<file path="src/rtl/spi_reg_slave.sv">
// spi_reg_slave: SPI responder with a small 8-bit register file.
//
// Each transaction is two 8-bit frames, sent MSB first: a command byte, then a
// data byte. In the command byte, bit 7 selects read (1) or write (0) and bits
// 6:0 give the register address. Both ends sample and shift on posedge SCK
// while SSB is low. The register file is also available in parallel on
// reg_bus.
//
// Ports:
//   SCK       - the only clock; all state changes on its rising edge
//   reset     - synchronous, active-low reset, sampled on posedge SCK
//   SSB       - active-low slave select from the master
//   MOSI      - serial data from the master
//   MISO      - serial data to the master; forced to 0 while SSB is high
//   reg_bus   - register file, register k at bits [8k+7:8k]
//   wr_pulse  - one-cycle pulse on the edge where a register write commits
//   wr_addr   - address of the last committed write; held until the next one
//   frame_err - one-cycle pulse when a partial frame is thrown away

module spi_reg_slave #(
   parameter int unsigned NUM_REGS = 4
) (
   input  logic                        SCK,
   input  logic                        reset,
   input  logic                        SSB,
   input  logic                        MOSI,
   output logic                        MISO,
   output logic [NUM_REGS*8-1:0]       reg_bus,
   output logic                        wr_pulse,
   output logic [$clog2(NUM_REGS)-1:0] wr_addr,
   output logic                        frame_err
);

   localparam int unsigned ADDR_W = $clog2(NUM_REGS);

   typedef enum logic [1:0] {
      StCmd,
      StWrData,
      StRdData
   } state_t;

   state_t              r_state, w_state_d;
   logic [2:0]          r_bit_cnt, w_bit_cnt_d;
   logic [7:0]          r_shreg, w_shreg_d;
   logic [6:0]          r_addr, w_addr_d;
   logic [7:0]          r_regs [NUM_REGS];
   logic                r_wr_pulse, w_wr_pulse_d;
   logic [ADDR_W-1:0]   r_wr_addr, w_wr_addr_d;
   logic                r_frame_err, w_frame_err_d;

   logic                w_wr_en;
   logic [7:0]          w_byte;
   logic [7:0]          w_cmd_rdata;
   logic                w_wr_hit;

   // Byte seen on the edge that completes a frame
   assign w_byte = {r_shreg[6:0], MOSI};

   // Address decode. Addresses at or above NUM_REGS read as 0x00, and writes
   // to them are dropped.
   always_comb begin
      w_cmd_rdata = 8'h00;
      w_wr_hit    = 1'b0;
      for (int k = 0; k < NUM_REGS; k++) begin
         if (w_byte[6:0] == 7'(k)) begin
            w_cmd_rdata = r_regs[k];
         end
         if (r_addr == 7'(k)) begin
            w_wr_hit = 1'b1;
         end
      end
   end

   // Next-state logic
   always_comb begin
      w_state_d     = r_state;
      w_bit_cnt_d   = r_bit_cnt;
      w_shreg_d     = r_shreg;
      w_addr_d      = r_addr;
      w_wr_pulse_d  = 1'b0;
      w_wr_addr_d   = r_wr_addr;
      w_frame_err_d = 1'b0;
      w_wr_en       = 1'b0;

      if (!SSB) begin
         w_shreg_d   = w_byte;
         w_bit_cnt_d = r_bit_cnt + 3'd1;
         if (r_bit_cnt == 3'd7) begin
            unique case (r_state)
               StCmd: begin
                  w_addr_d = w_byte[6:0];
                  if (w_byte[7]) begin
                     // Preload read data so its MSB is on MISO before the
                     // first edge of the data frame
                     w_shreg_d = w_cmd_rdata;
                     w_state_d = StRdData;
                  end else begin
                     w_shreg_d = 8'h00;
                     w_state_d = StWrData;
                  end
               end
               StWrData: begin
                  if (w_wr_hit) begin
                     w_wr_en      = 1'b1;
                     w_wr_pulse_d = 1'b1;
                     w_wr_addr_d  = r_addr[ADDR_W-1:0];
                  end
                  w_shreg_d = 8'h00;
                  w_state_d = StCmd;
               end
               StRdData: begin
                  w_shreg_d = 8'h00;
                  w_state_d = StCmd;
               end
               default: begin
                  w_shreg_d = 8'h00;
                  w_state_d = StCmd;
               end
            endcase
         end
      end else if (r_bit_cnt != 3'd0) begin
         // SSB rose mid-frame: discard the partial frame and go back to the
         // command state
         w_bit_cnt_d   = 3'd0;
         w_shreg_d     = 8'h00;
         w_state_d     = StCmd;
         w_frame_err_d = 1'b1;
      end
   end

   // State registers
   always_ff @(posedge SCK) begin
      if (!reset) begin
         r_state     <= StCmd;
         r_bit_cnt   <= 3'd0;
         r_shreg     <= 8'h00;
         r_addr      <= 7'd0;
         r_wr_pulse  <= 1'b0;
         r_wr_addr   <= '0;
         r_frame_err <= 1'b0;
         for (int k = 0; k < NUM_REGS; k++) begin
            r_regs[k] <= 8'h00;
         end
      end else begin
         r_state     <= w_state_d;
         r_bit_cnt   <= w_bit_cnt_d;
         r_shreg     <= w_shreg_d;
         r_addr      <= w_addr_d;
         r_wr_pulse  <= w_wr_pulse_d;
         r_wr_addr   <= w_wr_addr_d;
         r_frame_err <= w_frame_err_d;
         for (int k = 0; k < NUM_REGS; k++) begin
            if (w_wr_en && (r_addr == 7'(k))) begin
               r_regs[k] <= w_byte;
            end
         end
      end
   end

   for (genvar g = 0; g < NUM_REGS; g++) begin : g_bus
      assign reg_bus[8*g +: 8] = r_regs[g];
   end

   assign MISO      = ~SSB & r_shreg[7];
   assign wr_pulse  = r_wr_pulse;
   assign wr_addr   = r_wr_addr;
   assign frame_err = r_frame_err;

endmodule

</file>
<file path="config.mk">
export PLATFORM = asap7
export DESIGN_NAME = spi_reg_slave
export DESIGN_NICKNAME = d
export VERILOG_FILES = /design/src/rtl/spi_reg_slave.sv
export SDC_FILE = /design/constraint.sdc
export NUM_CORES = 1
export LEC_CHECK = 0
export BUFFER_PORTS_ARGS = -buffer_cell BUFx2_ASAP7_75t_R
export CAP_MARGIN = 20
export CORE_MARGIN = 2
export CORE_UTILIZATION = 40
export CORNER = TC
export DETAILED_ROUTE_END_ITERATION = 10
export PLACE_DENSITY = 0.57
export SYNTH_ARGS = -nofsm -noshare
export SYNTH_HDL_FRONTEND = slang
export SYNTH_SLANG_ARGS = --single-unit
</file>
<file path="constraint.sdc">
# times in ps, capacitances in fF
create_clock -name SCK -period 765 [get_ports SCK]
set_input_delay 76.5 -clock SCK [delete_from_list [all_inputs] [get_ports SCK]]
set_output_delay 76.5 -clock SCK [all_outputs]
set_load 2 [all_outputs]
</file>
<file path="asap7_excerpts/config.mk">
# Some lines of asap7/config.mk
# The design's config.mk overrides what is set with ?=.
export DONT_USE_CELLS          = *x1p*_ASAP7* *xp*_ASAP7*
export DONT_USE_CELLS          += SDF* ICG*
export MIN_ROUTING_LAYER       ?= M2
export MIN_CLK_ROUTING_LAYER   ?= M4
export MAX_ROUTING_LAYER       ?= M7
</file>
<file path="asap7_excerpts/tech.lef">
# Some lines of asap7/lef/asap7_tech_1x_201209.lef
LAYER M2
  TYPE ROUTING ;
  DIRECTION HORIZONTAL ;
  WIDTH 0.018 ;
  PITCH 0.045 0.036 ;
END M2
LAYER M3
  TYPE ROUTING ;
  DIRECTION VERTICAL ;
  PITCH 0.036 ;
  WIDTH 0.018 ;
END M3
LAYER M4
  TYPE ROUTING ;
  DIRECTION HORIZONTAL ;
  PITCH 0.048 ;
  WIDTH 0.024 ;
END M4
LAYER M5
  TYPE ROUTING ;
  DIRECTION VERTICAL ;
  PITCH 0.048 ;
  WIDTH 0.024 ;
END M5
LAYER M6
  TYPE ROUTING ;
  DIRECTION HORIZONTAL ;
  PITCH 0.064 ;
  WIDTH 0.032 ;
END M6
LAYER M7
  TYPE ROUTING ;
  DIRECTION VERTICAL ;
  PITCH 0.064 ;
  WIDTH 0.032 ;
  TYPE ROUTING ;
  DIRECTION VERTICAL ;
END M7
# Some lines of asap7/lef/asap7sc7p5t_28_R_1x_220121a.lef
SITE asap7sc7p5t
  CLASS CORE ;
  SIZE 0.054 BY 0.270 ;
END asap7sc7p5t
</file>
<file path="asap7_excerpts/setRC.tcl">
# Some lines of asap7/setRC.tcl
# Resistance in kohm and capacitance in fF, per um of wire. Final timing uses extracted values instead.
set_layer_rc -layer M2 -resistance 4.62311E-02 -capacitance 1.84542E-01
set_layer_rc -layer M3 -resistance 3.63251E-02 -capacitance 1.53955E-01
set_layer_rc -layer M4 -resistance 2.03083E-02 -capacitance 1.89434E-01
set_layer_rc -layer M5 -resistance 1.93005E-02 -capacitance 1.71593E-01
set_layer_rc -layer M6 -resistance 1.18619E-02 -capacitance 1.76146E-01
set_layer_rc -layer M7 -resistance 1.25311E-02 -capacitance 1.47030E-01
set_wire_rc -signal -resistance 3.23151E-02 -capacitance 1.73323E-01
set_wire_rc -clock -resistance 5.13971E-02 -capacitance 1.44549E-01
</file>
<file path="asap7_excerpts/cells.lib">
/* Excerpt of the cell library that the flow read, with its values unchanged. Cells: for some kinds
   of gate, the type with the most instances after synthesis (run 1). Some cells of the worst setup
   path after layout (run 1) are included. Some of that path's arcs have their delay table, with
   only the index points near the path's slews and loads. Of an arc's conditions, only those that
   set its delay on the path are kept. Units and nominal conditions, the same in each file, are
   given once. Other cells, attributes and tables are omitted. */
/* asap7/lib/NLDM/asap7sc7p5t_AO_RVT_TT_nldm_211120.lib.gz */
library (asap7sc7p5t_AO_RVT_TT_nldm_211120) {
  delay_model : table_lookup;
  capacitive_load_unit (1,ff);
  leakage_power_unit : "1pW";
  time_unit : "1ps";
  voltage_unit : "1V";
  nom_temperature : 25;
  nom_voltage : 0.7;
  operating_conditions (PVT_0P7V_25C) {
    process : 1;
    temperature : 25;
    voltage : 0.7;
  }
  cell (AO21x1_ASAP7_75t_R) {
    area : 0.08748;
    leakage_power () {
      value : 121.333;
    }
    pin (Y) {
      direction : output;
      function : "(A1 * A2) + (B)";
    }
    pin (A1) {
      direction : input;
      capacitance : 0.556025;
      rise_capacitance : 0.556025;
      fall_capacitance : 0.547479;
    }
    pin (A2) {
      direction : input;
      capacitance : 0.57002;
      rise_capacitance : 0.57002;
      fall_capacitance : 0.56961;
    }
    pin (B) {
      direction : input;
      capacitance : 0.570737;
      rise_capacitance : 0.56451;
      fall_capacitance : 0.570737;
    }
  }
}
/* asap7/lib/NLDM/asap7sc7p5t_INVBUF_RVT_TT_nldm_220122.lib.gz */
library (asap7sc7p5t_INVBUF_RVT_TT_nldm_211120) {
  lu_table_template (delay_template_7x7_x1) {
    variable_1 : input_net_transition;
    variable_2 : total_output_net_capacitance;
  }
  cell (INVx1_ASAP7_75t_R) {
    area : 0.04374;
    leakage_power () {
      value : 51.1588;
    }
    pin (Y) {
      direction : output;
      function : "!A";
      timing () {
        related_pin : "A";
        timing_sense : negative_unate;
        timing_type : combinational;
        cell_rise (delay_template_7x7_x1) {
          index_1 ("40, 80, 160, 320");
          index_2 ("5.76, 11.52");
          values ( \
            "39.9619, 62.513", \
            "54.3196, 77.9532", \
            "74.7708, 106.1", \
            "102.852, 146.785" \
          );
        }
      }
    }
    pin (A) {
      direction : input;
      capacitance : 0.619928;
      rise_capacitance : 0.619928;
      fall_capacitance : 0.619647;
    }
  }
}
/* asap7/lib/NLDM/asap7sc7p5t_OA_RVT_TT_nldm_211120.lib.gz */
library (asap7sc7p5t_OA_RVT_TT_nldm_211120) {
  lu_table_template (delay_template_7x7_x1) {
    variable_1 : input_net_transition;
    variable_2 : total_output_net_capacitance;
  }
  cell (OA211x2_ASAP7_75t_R) {
    area : 0.11664;
    leakage_power () {
      value : 158.446;
    }
    pin (Y) {
      direction : output;
      function : "(A1 * B * C) + (A2 * B * C)";
      timing () {
        related_pin : "B";
        timing_sense : positive_unate;
        timing_type : combinational;
        when : "(A1 * A2 * C)";
        cell_fall (delay_template_7x7_x1) {
          index_1 ("10, 20");
          index_2 ("1.44, 2.88, 5.76");
          values ( \
            "36.8354, 40.8781, 47.2683", \
            "40.1358, 44.159, 50.5925" \
          );
        }
      }
    }
    pin (A1) {
      direction : input;
      capacitance : 0.488092;
      rise_capacitance : 0.483123;
      fall_capacitance : 0.488092;
    }
    pin (A2) {
      direction : input;
      capacitance : 0.516908;
      rise_capacitance : 0.516651;
      fall_capacitance : 0.516908;
    }
    pin (B) {
      direction : input;
      capacitance : 0.393812;
      rise_capacitance : 0.393812;
      fall_capacitance : 0.387549;
    }
    pin (C) {
      direction : input;
      capacitance : 0.404454;
      rise_capacitance : 0.404454;
      fall_capacitance : 0.395856;
    }
  }
  cell (OA21x2_ASAP7_75t_R) {
    area : 0.10206;
    pin (Y) {
      direction : output;
      function : "(A1 * B) + (A2 * B)";
      timing () {
        related_pin : "A2";
        timing_sense : positive_unate;
        timing_type : combinational;
        cell_fall (delay_template_7x7_x1) {
          index_1 ("10, 20");
          index_2 ("1.44, 2.88");
          values ( \
            "25.1128, 28.5773", \
            "28.2634, 31.7266" \
          );
        }
      }
    }
    pin (A1) {
      direction : input;
      capacitance : 0.554684;
      rise_capacitance : 0.547145;
      fall_capacitance : 0.554684;
    }
    pin (A2) {
      direction : input;
      capacitance : 0.584891;
      rise_capacitance : 0.583924;
      fall_capacitance : 0.584891;
    }
    pin (B) {
      direction : input;
      capacitance : 0.572654;
      rise_capacitance : 0.572654;
      fall_capacitance : 0.565111;
    }
  }
}
/* asap7/lib/NLDM/asap7sc7p5t_SEQ_RVT_TT_nldm_220123.lib */
library (asap7sc7p5t_SEQ_RVT_TT_nldm_220123) {
  lu_table_template (delay_template_7x7) {
    variable_1 : input_net_transition;
    variable_2 : total_output_net_capacitance;
  }
  cell (DFFHQNx1_ASAP7_75t_R) {
    area : 0.2916;
    leakage_power () {
      value : 229.737;
    }
    pin (QN) {
      direction : output;
      function : "IQN";
      timing () {
        related_pin : "CLK";
        timing_sense : non_unate;
        timing_type : rising_edge;
        cell_fall (delay_template_7x7) {
          index_1 ("20, 40, 80");
          index_2 ("5.76, 11.52, 23.04");
          values ( \
            "76.3841, 97.0178, 135.181", \
            "82.014, 102.663, 140.816", \
            "89.7627, 110.403, 148.556" \
          );
        }
      }
    }
    pin (CLK) {
      direction : input;
      capacitance : 0.474736;
      rise_capacitance : 0.474467;
      fall_capacitance : 0.474736;
    }
    pin (D) {
      direction : input;
      capacitance : 0.558822;
      rise_capacitance : 0.558822;
      fall_capacitance : 0.555706;
    }
    ff (IQN,IQNN) {
      clocked_on : "CLK";
      next_state : "!D";
    }
  }
}
/* asap7/lib/NLDM/asap7sc7p5t_SIMPLE_RVT_TT_nldm_211120.lib.gz */
library (asap7sc7p5t_SIMPLE_RVT_TT_nldm_211120) {
  lu_table_template (delay_template_7x7_x1) {
    variable_1 : input_net_transition;
    variable_2 : total_output_net_capacitance;
  }
  cell (AND3x1_ASAP7_75t_R) {
    area : 0.08748;
    pin (Y) {
      direction : output;
      function : "(A * B * C)";
      timing () {
        related_pin : "B";
        timing_sense : positive_unate;
        timing_type : combinational;
        cell_rise (delay_template_7x7_x1) {
          index_1 ("80, 160");
          index_2 ("5.76, 11.52");
          values ( \
            "58.6928, 81.8073", \
            "67.0659, 90.2441" \
          );
        }
      }
    }
    pin (A) {
      direction : input;
      capacitance : 0.589755;
      rise_capacitance : 0.589102;
      fall_capacitance : 0.589755;
    }
    pin (B) {
      direction : input;
      capacitance : 0.553015;
      rise_capacitance : 0.553015;
      fall_capacitance : 0.541101;
    }
    pin (C) {
      direction : input;
      capacitance : 0.55229;
      rise_capacitance : 0.55229;
      fall_capacitance : 0.539277;
    }
  }
  cell (NAND2x1_ASAP7_75t_R) {
    area : 0.08748;
    leakage_power () {
      value : 91.2355;
    }
    pin (Y) {
      direction : output;
      function : "(!A) + (!B)";
      timing () {
        related_pin : "B";
        timing_sense : negative_unate;
        timing_type : combinational;
        cell_fall (delay_template_7x7_x1) {
          index_1 ("40, 80, 160, 320");
          index_2 ("0.72, 1.44, 2.88");
          values ( \
            "12.9037, 16.8992, 23.1671", \
            "15.9811, 21.3879, 30.0204", \
            "19.2702, 26.6206, 38.4652", \
            "21.6028, 31.7518, 47.6553" \
          );
        }
      }
    }
    pin (A) {
      direction : input;
      capacitance : 0.990183;
      rise_capacitance : 0.990183;
      fall_capacitance : 0.953971;
    }
    pin (B) {
      direction : input;
      capacitance : 0.990331;
      rise_capacitance : 0.988843;
      fall_capacitance : 0.990331;
    }
  }
}
</file>
# Word level (Yosys, flattened, before mapping)
# Memories as Yosys holds them, arrays and structs flattened.
# Index checks and enable logic that the tools add are counted.
[op_classes]
add_sub_neg = 1
n_eq_ne = 9
muxes = 42
bitwise_logic = 6
reduce_logical = 13
[ops]
columns = ["operator", "n"]
rows = [
  ["$mux W8", 13],
  ["$eq A7 B2 Y1 const B", 4],
  ["$mux W1", 22],
  ["$eq A7 B1 Y1 const B", 2],
  ["$logic_not A7 Y1", 2],
  ["$mux W2", 5],
  ["$mux W3", 2],
  ["$logic_and A1 B1 Y1", 4],
  ["$or A1 B1 Y1", 4],
  ["$reduce_and A2 Y1", 2],
  ["$reduce_and A4 Y1", 1],
  ["$add A3 B1 Y3 const B", 1],
  ["$eq A3 B3 Y1 const B", 1],
  ["$reduce_and A3 Y1", 1],
  ["$reduce_bool A3 Y1", 1],
  ["$eq A2 B1 Y1 const B", 1],
  ["$logic_not A2 Y1", 1],
  ["$ne A2 B1 Y1 const B", 1],
  ["$reduce_bool A2 Y1", 1],
  ["$and A1 B1 Y1", 1],
  ["$not A1 Y1", 1],
]
[word_totals]
regBits = 24
mem_bits_rw = 32
inputBits = 4
output_inout_bits = 37
wordCells = 79
n_memories = 1
[memory_table]
columns = ["memory", "words", "width", "read_ports", "rd_clocked_by_memory_dff", "wr", "line", "text"]
rows = [
  ["r_regs", 4, 8, 4, 0, 4, "46", "logic [7:0] r_regs [NUM_REGS];"],
]

# Longest topological paths before layout
# Gate-level depths: netlist (run 1).
[depth]
word_depth = 14
mapped_depth = 8
mapped_depth_nobuf = 5

# Worst setup path after synthesis (run 1)
# No wires, ideal clock.
[synth_timing]
path_type = "register to register"
startpoint = "reg r_bit_cnt[1]"
endpoint = "reg r_shreg[7]"
setup_ps = 17.6
arrival_time_ps = 250.7
required_ps = 747.4
slack_ps = 496.7
stages_incl_launch_ff = 8
path_buffers = 2
synth_period_minus_slack_ps = 268.3
path_cell_list = "DFFHQNx1 OR3x1 BUFx3 OR4x1 BUFx6f NOR2x2 OA211x2 OA21x2"
[synth_via]
elab_chain_len = 3
word_cells_on_any_way = 5
classes_between = "eq/ne (2); mux (2); reduce/logical (1)"
[synth_lines]
columns = ["element", "line", "text"]
rows = [
  ["from (decl)", "43", "logic [2:0] r_bit_cnt, w_bit_cnt_d;"],
  ["from (signal assigned)", "146", "r_bit_cnt <= w_bit_cnt_d;"],
  ["$eq A3 B3 Y1", "88", "if (r_bit_cnt == 3'd7) begin"],
  ["$mux W8", "88", ""],
  ["$mux W8", "85", "if (!SSB) begin"],
  ["to (signal assigned)", "147", "r_shreg <= w_shreg_d;"],
  ["to (decl)", "44", "logic [7:0] r_shreg, w_shreg_d;"],
]
# Several ways; a longest one is shown, not always the timed one.
# A chain may end at the register's enable or synchronous reset.

# Worst setup path after layout (run 1)
[layout_timing]
startpoint = "reg r_shreg[0]"
endpoint = "reg r_shreg[6]"
[layout_via]
elab_chain_len = 9
word_cells_on_any_way = 12
classes_between = "eq/ne (3); mux (8); reduce/logical (1)"
[layout_lines]
columns = ["element", "line", "text"]
rows = [
  ["$logic_not A7 Y1", "65", "if (w_byte[6:0] == 7'(k)) begin"],
  ["$mux W8 (3 in series)", "65", ""],
  ["$mux W8 (*)", "65", ""],
  ["$mux W8 (*)", "92", "if (w_byte[7]) begin"],
  ["$mux W8 (*)", "89", "unique case (r_state)"],
  ["$mux W8 (*)", "88", ""],
  ["$mux W8 (*)", "85", ""],
]
# Mark *: on every way between the ends. The rest lies on a longest branch, timed or not.

# Use of the excerpt's cells after synthesis (run 1)
[synth_cells_by_type]
columns = ["cell", "n", "total_area_um2"]
rows = [
  ["DFFHQNx1", 56, 16.330],
  ["INVx1", 53, 2.318],
  ["AO21x1", 33, 2.887],
  ["NAND2x1", 30, 2.624],
  ["OA211x2", 25, 2.916],
  ["OA21x2", 25, 2.552],
  ["AND3x1", 22, 1.925],
  ["types not in the excerpt (19)", 91, 8.865],
  ["total", 335, 40.416],
]

# Cell delays on the worst setup path of the routed design (run 1)
# Extracted parasitics: loads include the wires, and delays are computed at the effective capacitance, not at the whole load.
[layout_launch]
path_type = "register to register"
launch_clock_arrival_ps = 59.8
[layout_arcs]
columns = ["cell", "arc", "edge_in_out", "wire_delay_in_ps", "in_slew_ps", "fanout", "load_fF", "arc_delay_ps"]
rows = [
  ["DFFHQNx1", "CLK -> QN", "rise -> fall", 0.0, 52.4, 20, 17.65, 124.3],
  ["INVx1", "A -> Y", "fall -> rise", 1.4, 137.3, 13, 9.43, 86.9],
  ["AND3x1", "B -> Y", "rise -> rise", 0.5, 115.3, 8, 8.96, 74.6],
  ["NAND2x1", "B -> Y", "rise -> fall", 1.2, 88.1, 1, 0.54, 14.9],
  ["OA211x2", "B -> Y", "fall -> fall", 0.0, 19.8, 1, 0.66, 37.9],
  ["OA21x2", "A2 -> Y", "fall -> fall", 0.0, 13.0, 1, 0.67, 24.2],
]
[layout_capture]
arrival_time_ps = 426.0
required_ps = 828.0
slack_ps = 402.0

==> results of run 1 <==
==> registers in the layout, summed over array words and instances (netlist names) <==
register	cells
r_bit_cnt	3
r_shreg	8
r_regs	32
frame_err	1
r_addr	7
wr_addr	2
wr_pulse	1
r_state	2
==> how the worst max path moves through the flow <==
stage                             from         end  cells after the start
final                       r_shreg[0]  r_shreg[6]                      5
after global routing        r_shreg[0]  r_shreg[5]                      5
after CTS                   r_shreg[0]  r_shreg[6]                      5
after detailed placement    r_shreg[0]  r_shreg[0]                      5
after global placement      r_shreg[0]  r_shreg[2]                      5
after floorplan           r_bit_cnt[1]  r_shreg[7]                      7
==> final cells by class <==
| class | count | area (um2) | area share [%] |
|---|---|---|---|
| inverter | 54 | 2.38 | 5.33 |
| timing repair buffer | 40 | 2.92 | 6.54 |
| multi-input combinational | 202 | 19.8 | 44.4 |
| sequential | 56 | 16.3 | 36.6 |
| clock buffer | 7 | 1.01 | 2.26 |
| clock inverter | 1 | 0.0729 | 0.163 |
| tap | 72 | 2.10 | 4.71 |
==> synthesized netlist by cell type <==
library cell          instances
INVx2_ASAP7_75t_R             1
NAND2x1_ASAP7_75t_R          30
AND5x1_ASAP7_75t_R            2
BUFx3_ASAP7_75t_R             1
AND3x1_ASAP7_75t_R           22
BUFx2_ASAP7_75t_R            19
OR3x1_ASAP7_75t_R             2
NOR2x2_ASAP7_75t_R            1
AND2x2_ASAP7_75t_R           16
XOR2x2_ASAP7_75t_R            1
AO21x1_ASAP7_75t_R           33
AND4x2_ASAP7_75t_R            2
OA211x2_ASAP7_75t_R          25
NAND3x1_ASAP7_75t_R           2
INVx1_ASAP7_75t_R            53
AOI21x1_ASAP7_75t_R           2
NOR3x1_ASAP7_75t_R            1
AND3x2_ASAP7_75t_R            1
OAI21x1_ASAP7_75t_R           9
OR4x1_ASAP7_75t_R             2
NOR2x1_ASAP7_75t_R           17
OA21x2_ASAP7_75t_R           25
OR5x1_ASAP7_75t_R             5
AND4x1_ASAP7_75t_R            4
DFFHQNx1_ASAP7_75t_R         56
BUFx6f_ASAP7_75t_R            3
==> power by group through the flow <==
stage,logic [mW],clock network (mW),registers [mW]
after global placement,0.0125,0,0.0937
after floorplan,0.0122,0,0.0925
after global routing,0.0133,0.0577,0.0899
after detailed placement,0.0125,0,0.0937
after CTS,0.0126,0.0550,0.0897
final,0.0125,0.0541,0.0897
==> worst max-delay path: stages (launching register included) <==
cell	delay [ps]
DFFHQNx1_ASAP7_75t_R	124
INVx1_ASAP7_75t_R	87
AND3x1_ASAP7_75t_R	75
NAND2x1_ASAP7_75t_R	15
OA211x2_ASAP7_75t_R	38
OA21x2_ASAP7_75t_R	24
==> cells by family (layout without fill, tap and decap cells) <==
| group | after synthesis | in the layout | share of synthesized area (%) |
|---|---|---|---|
| DFF | 56 | 56 | 40.4 |
| xor gates and xnor gates | 1 | 1 | 0.397 |
| AOI/OAI and AO/OA | 94 | 94 | 23.8 |
| buffers and inverters | 77 | 102 | 10.6 |
| and+or+nand+nor | 107 | 107 | 24.7 |
==> metal layers <==
layer / vias to the layer above / part of all wire, % / GRT usage (%)
M2: 1530 / 45 / 13.3
M5: 0 / 3.7 / 1.43
M4: 33 / 7.3 / 1.68
M6: 0 / 0 / 0
M1: 1159 / - / -
M3: 134 / 44 / 9.63
M7: - / 0 / 0
==> stage by stage <==
step / hold WS, ps / area, um2 / instances / worst slack, ps / utilization [%]
6_report: 36.4 / 44.6 / 432 / 402 / 45.9
5_1_grt: 32.2 / 44.6 / 432 / 390 / 45.9
4_1_cts: 35.5 / 44.6 / 432 / 404 / 45.9
3_5_place_dp: 73.9 / 43.5 / 424 / 410 / 44.8
3_3_place_gp: 74.4 / 43.5 / 424 / 414 / 44.8
2_1_floorplan: 70.1 / 40.4 / 335 / 497 / -
==> reports/metrics.json, run 1 <==
{
  "critical_path": {
    "critPathRequiredTime_ps": 828,
    "cp-end-kind": "register",
    "reg2reg_from": "r_shreg[0]",
    "worstPathArrival_ps": 426,
    "rrSetupSlack_ps": 402,
    "rr_endpoint": "r_shreg[6]",
    "startpoint_type": "register",
    "worst_path_class_setup": "reg2reg",
    "critical_path.max_fanout": 20,
    "r2r.worst_path.cells": 5
  },
  "route": {
    "m3RoutedLength_um": 387,
    "dr.first_iter.drc_count": 55,
    "detailedRoute.firstPassIterationCount": 2,
    "wire_per_inst_um": 2.02,
    "wl_m4_um": 64,
    "route.detailed.vias_per_inst": 6.61,
    "dr_total_vias": 2856,
    "post-route-drc-count": 0,
    "ant_nets": 0,
    "drt_wl_total_um": 873,
    "detail_route.wirelength.m2_um": 389
  },
  "clock_network": {
    "clock_tree.buffer_depth": 2,
    "postCtsResizedCells": 0,
    "clk-insertion-delay-late_ps": 61,
    "cts_max_level": 2,
    "cts-root-buf": "BUFx2_ASAP7_75t_R",
    "hold_buffers": 0,
    "cts_inserted_buffers": 5,
    "cts_sinks": 56,
    "cts.clk_slew.worst_paths_ps": 52,
    "cts_post_setup_buffers_inserted": 0,
    "cts_tree": "built"
  },
  "finish": {
    "layout.cells.most_common": "DFFHQNx1_ASAP7_75t_R",
    "antenna_cells_inserted": 0,
    "layout.nets": 363,
    "drive_gt1_share_pct": 33.3,
    "mostFrequentLayoutCells": "DFFHQNx1_ASAP7_75t_R, INVx1_ASAP7_75t_R, BUFx2_ASAP7_75t_R",
    "flow.area_growth_from_synthesis_pct": 10.4,
    "filler_cell_count": 526
  },
  "power": {
    "comb_power_share_pct": 8.0,
    "peakVddDrop_uv": 1010,
    "total_power_mw": 0.156,
    "leakage_nw": 43.5,
    "clock_power_share_pct": 34.6,
    "pwr-share-seq_pct": 57.4,
    "net_switching_power_mw": 0.0381,
    "intPower_mw": 0.118,
    "sw_frac_of_total_pct": 24.4,
    "power_per_cell_area_nw_per_um2": 3500
  },
  "die": {
    "fp.coreArea_um2": 97.1,
    "num_io_pins": 41,
    "die-height_um": 14.1,
    "initial_core_util_pct": 41.6,
    "rows": 36,
    "die_width_um": 14.1,
    "die-area_um2": 197
  },
  "sta": {
    "hold_viol_final": 0,
    "max_clock_freq_mhz": 2750,
    "setup_viol_count_final": 0,
    "fin_setup_tns_ps": 0,
    "worst_clock_skew_ps": 7.08,
    "post-route-min-period_ps": 363,
    "slew_violations": 0,
    "rsz0062_at_grt": "no",
    "timing.final.crit_share_pct": 47.5,
    "slew_headroom_pct": 35.4,
    "tightestPinTransition_ps": 207
  },
  "synthesis": {
    "netlist_instances": 335,
    "yosysSeqAreaShare_pct": 40.4,
    "cell_taking_the_most_area_after_synthesis": "DFFHQNx1_ASAP7_75t_R",
    "post-synth-top-area-fraction_pct": 40.4,
    "syn-cell-area_um2": 40.4,
    "synth_top_cells_by_area": "DFFHQNx1_ASAP7_75t_R, OA211x2_ASAP7_75t_R, AO21x1_ASAP7_75t_R",
    "synth_seq_cells": 56,
    "syn_area_per_cell_um2": 0.121,
    "yosys_warnings": 1,
    "synthesized_nets": 339,
    "netlist-cell-type-count": 26
  },
  "grt": {
    "grt_start_max_net_pins": 60,
    "first_global_vias": 2558,
    "grt_use_total_pct": 5.32,
    "globalRoute.totalOverflow": 0,
    "grt_first_pass_wirelength_um": 1360
  },
  "outcome": {
    "outcome": "complete, no violations"
  },
  "flow_run": {
    "count_of_maximum_capacitance_violations": 0
  },
  "hold_path": {
    "terminating_pin_of_the_worst_hold_path": "frame_err",
    "worstHoldPathCells": 2,
    "hold_path_startpoint": "SSB",
    "hold_path.class": "in2reg"
  },
  "placement": {
    "port-buffer-count": 40,
    "hpwl_um": 639,
    "gp_routability_congestion": 0.543
  }
}
No activity file was read; power rests on OpenSTA's default activity.
==> run 2: changes to the inputs <==
--- a/config.mk
+++ b/config.mk
@@ -11,7 +11,7 @@
 export CORE_UTILIZATION = 40
 export CORNER = TC
 export DETAILED_ROUTE_END_ITERATION = 10
-export PLACE_DENSITY = 0.57
+export PLACE_DENSITY = 0.6
 export SYNTH_ARGS = -nofsm -noshare
 export SYNTH_HDL_FRONTEND = slang
 export SYNTH_SLANG_ARGS = --single-unit
==> constraint.sdc (replaced) <==
# times in ps, capacitances in fF
create_clock -name SCK -period 320 [get_ports SCK]
set_input_delay 32 -clock SCK [delete_from_list [all_inputs] [get_ports SCK]]
set_output_delay 32 -clock SCK [all_outputs]
set_load 2 [all_outputs]
==> run 2 against run 1 <==
Clock-buffer cell count increased by 1. Combinational power increased to 3.0 times the previous value. Cell area increased by 2.1%. First-iteration DRC count increased by 87%. Critical endpoint is now r_regs[3][1]. Largest cell class unchanged.
==> reports/metrics.json, run 2 (synthesized netlist as in run 1, its figures left out) <==
{
  "grt": {
    "grtUsagem4": {"value": 1.58, "unit": "%", "change": "-0.10 points"},
    "first_global_vias": {"value": 2547, "change": "-0.43%"},
    "global_route.usage.m2": {"value": 13.1, "unit": "%", "change": "-0.15 points"},
    "grt_first_pass_wirelength": {"value": 1330, "unit": "um", "change": "-2.6%"},
    "grt_use_total": {"value": 5.19, "unit": "%", "change": "-0.13 points"},
    "grt.busiest_layer": "M2",
    "grt_start_max_net_pins": {"value": 52, "change": "-13%"},
    "globalRoute.totalOverflow": {"value": 0, "change": "unchanged"},
    "global_route.usage.m3": {"value": 9.23, "unit": "%", "change": "-0.40 points"}
  },
  "clock_network": {
    "cts_sinks": {"value": 56, "change": "unchanged"},
    "clk-insertion-delay-late": {"value": 60, "unit": "ps", "change": "about the same"},
    "cts_tree": "built",
    "cts_max_level": {"value": 2, "change": "unchanged"},
    "cts_inserted_buffers": {"value": 5, "change": "unchanged"},
    "clock_tree.buffer_depth": {"value": 2, "change": "unchanged"},
    "cts-root-buf": "BUFx2_ASAP7_75t_R",
    "cts.clk_slew.worst_paths": {"value": 51, "unit": "ps", "change": "-2 ps"},
    "cts_post_setup_buffers_inserted": {"value": 0, "change": "unchanged"}
  },
  "critical_path": {
    "worst_path_class_setup": "reg2reg",
    "startpoint_type": "register",
    "worstPathArrival": {"value": 333, "unit": "ps", "change": "-93 ps"},
    "critPathRequiredTime": {"value": 368, "unit": "ps", "change": "-460 ps"},
    "cp-end-kind": "register",
    "critical_path.max_fanout": {"value": 8, "change": "-60%"}
  },
  "route": {
    "wire_per_inst": {"value": 1.96, "unit": "um", "change": "-3.1%"},
    "drt_wl_total": {"value": 869, "unit": "um", "change": "-0.46%"},
    "post-route-drc-count": {"value": 0, "change": "unchanged"},
    "ant_nets": {"value": 0, "change": "unchanged"},
    "detailedRoute.firstPassIterationCount": {"value": 3, "change": "+1"},
    "route.detailed.vias_per_inst": {"value": 6.61, "change": "about the same"},
    "dr_total_vias": {"value": 2933, "change": "+2.7%"},
    "dr.first_iter.drc_count": {"value": 103, "change": "+87%"}
  },
  "finish": {
    "layout.cells.most_common": "DFFHQNx1_ASAP7_75t_R",
    "flow.area_growth_from_synthesis_pct": 12.7,
    "largest_registers": "r_regs (32), r_shreg (8), r_addr (7)",
    "antenna_cells_inserted": {"value": 0, "change": "unchanged"},
    "largest_reg_flops": {"value": 32, "change": "unchanged"},
    "largest_register": "r_regs",
    "mostFrequentLayoutCells": "DFFHQNx1_ASAP7_75t_R, INVx1_ASAP7_75t_R, BUFx2_ASAP7_75t_R",
    "layout.nets": {"value": 375, "change": "+3.3%"},
    "drive_gt1_share": {"value": 35.5, "unit": "%", "change": "+2.2 points"}
  },
  "sta": {
    "tightestPinTransition": {"value": 128, "unit": "ps", "change": "-78.4 ps"},
    "timing.final.crit_share": {"value": 88.8, "unit": "%", "change": "+41 points"},
    "slew_headroom": {"value": 59.9, "unit": "%", "change": "+24 points"},
    "worst_clock_skew": {"value": 7.13, "unit": "ps", "change": "+0.0552 ps"},
    "post-route-min-period": {"value": 284, "unit": "ps", "change": "-78.7 ps"},
    "setup_viol_count_final": {"value": 0, "change": "unchanged"},
    "rsz0062_at_grt": "no",
    "fin_hold_ws": {"value": 6.67, "unit": "ps", "change": "-29.7 ps"},
    "timing.final.ws_setup": {"value": 35.7, "unit": "ps", "change": "-366 ps"},
    "fin_setup_tns": {"value": 0, "unit": "ps", "change": "unchanged"},
    "max_clock_freq": {"value": 3520, "unit": "MHz", "change": "+28%"},
    "hold_viol_final": {"value": 0, "change": "unchanged"},
    "slew_violations": {"value": 0, "change": "unchanged"}
  },
  "power": {
    "power_per_cell_area": {"value": 8100, "unit": "nW/um2", "change": "+130%"},
    "peakVddDrop": {"value": 2640, "unit": "uV", "change": "+160%"},
    "leakage": {"value": 44.9, "unit": "nW", "change": "+3.3%"},
    "total_power": {"value": 0.369, "unit": "mW", "change": "+140%"}
  },
  "die": {
    "die-height": {"value": 14.1, "unit": "um", "change": "unchanged"},
    "rows": {"value": 36, "change": "unchanged"},
    "initial_core_util": {"value": 41.6, "unit": "%", "change": "unchanged"},
    "num_io_pins": {"value": 41, "change": "unchanged"},
    "fp.coreArea": {"value": 97.1, "unit": "um2", "change": "unchanged"},
    "die-area": {"value": 197, "unit": "um2", "change": "unchanged"},
    "die_width": {"value": 14.1, "unit": "um", "change": "unchanged"}
  },
  "flow_run": {
    "count_of_maximum_capacitance_violations": {"value": 0, "change": "unchanged"}
  },
  "placement": {
    "port-buffer-count": {"value": 40, "change": "unchanged"},
    "hpwl": {"value": 636, "unit": "um", "change": "-0.59%"},
    "detailedPlace.worstSlack": {"value": 40.4, "unit": "ps", "change": "-369 ps"},
    "gp_routability_congestion": {"value": 0.556, "change": "+2.4%"}
  },
  "hold_path": {
    "hold_path.class": "in2reg"
  },
  "outcome": {
    "outcome": "complete, no violations"
  }
}
==> run 2: layout make-up <==
cell class                      count  area [um2]
Clock buffer                        8       0.991
Inverter                           54        2.38
Sequential cell                    56        16.3
Tap cell                           72        2.10
Multi-Input combinational cell    202        19.8
Fill cell                         560        51.6
Timing Repair Buffer               52        3.94
==> run 2: path summary, 6_finish.rpt <==
path | slack [ps] | depth (start not counted) | endpoint | start
worst max register to register | 36 | 5 | r_regs[3][1] | r_addr[4]
worst min register to register | 74 | 2 | r_bit_cnt[2] | r_bit_cnt[1]
worst max-delay path | 36 | 5 | r_regs[3][1] | r_addr[4]
worst min-delay path | 7 | 2 | r_regs[0][0] | MOSI
==> run 2: critical path, cell delays in order (launching register included) <==
cell                  delay (ps)
DFFHQNx1_ASAP7_75t_R          66
AND4x1_ASAP7_75t_R            57
INVx1_ASAP7_75t_R             22
OR5x1_ASAP7_75t_R             83
NOR2x1_ASAP7_75t_R            20
AO21x1_ASAP7_75t_R            20
==> run 2: layer usage <==
metal  up-vias  routed length (um)  part of all wire, %
M3         141                 376                   43
M2        1580                 396                   46
M7           -                   0                    0
M4          29                  66                  7.6
M5           0                  30                  3.5
M6           0                   0                    0
M1        1183                   -                    -
==> run 2: power breakdown <==
group	internal [mW]	switching, mW
registers	0.208	0.00231
clock network	0.0556	0.0654
logic	0.0149	0.0222
==> run 2: what timing repair did <==
action                                 in CTS  in global routing
resized for setup                           0                  0
endpoints found under the hold margin       2                  0
hold buffers                                2                  0
==> run 2: stage by stage <==
stage | cells | util (%) | area, um2
after floorplan | 335 | - | 40.4
after CTS | 444 | 46.9 | 45.5
after global placement | 434 | 45.7 | 44.4
after detailed placement | 434 | 45.7 | 44.4
after global routing | 444 | 46.9 | 45.5
final | 444 | 46.9 | 45.5
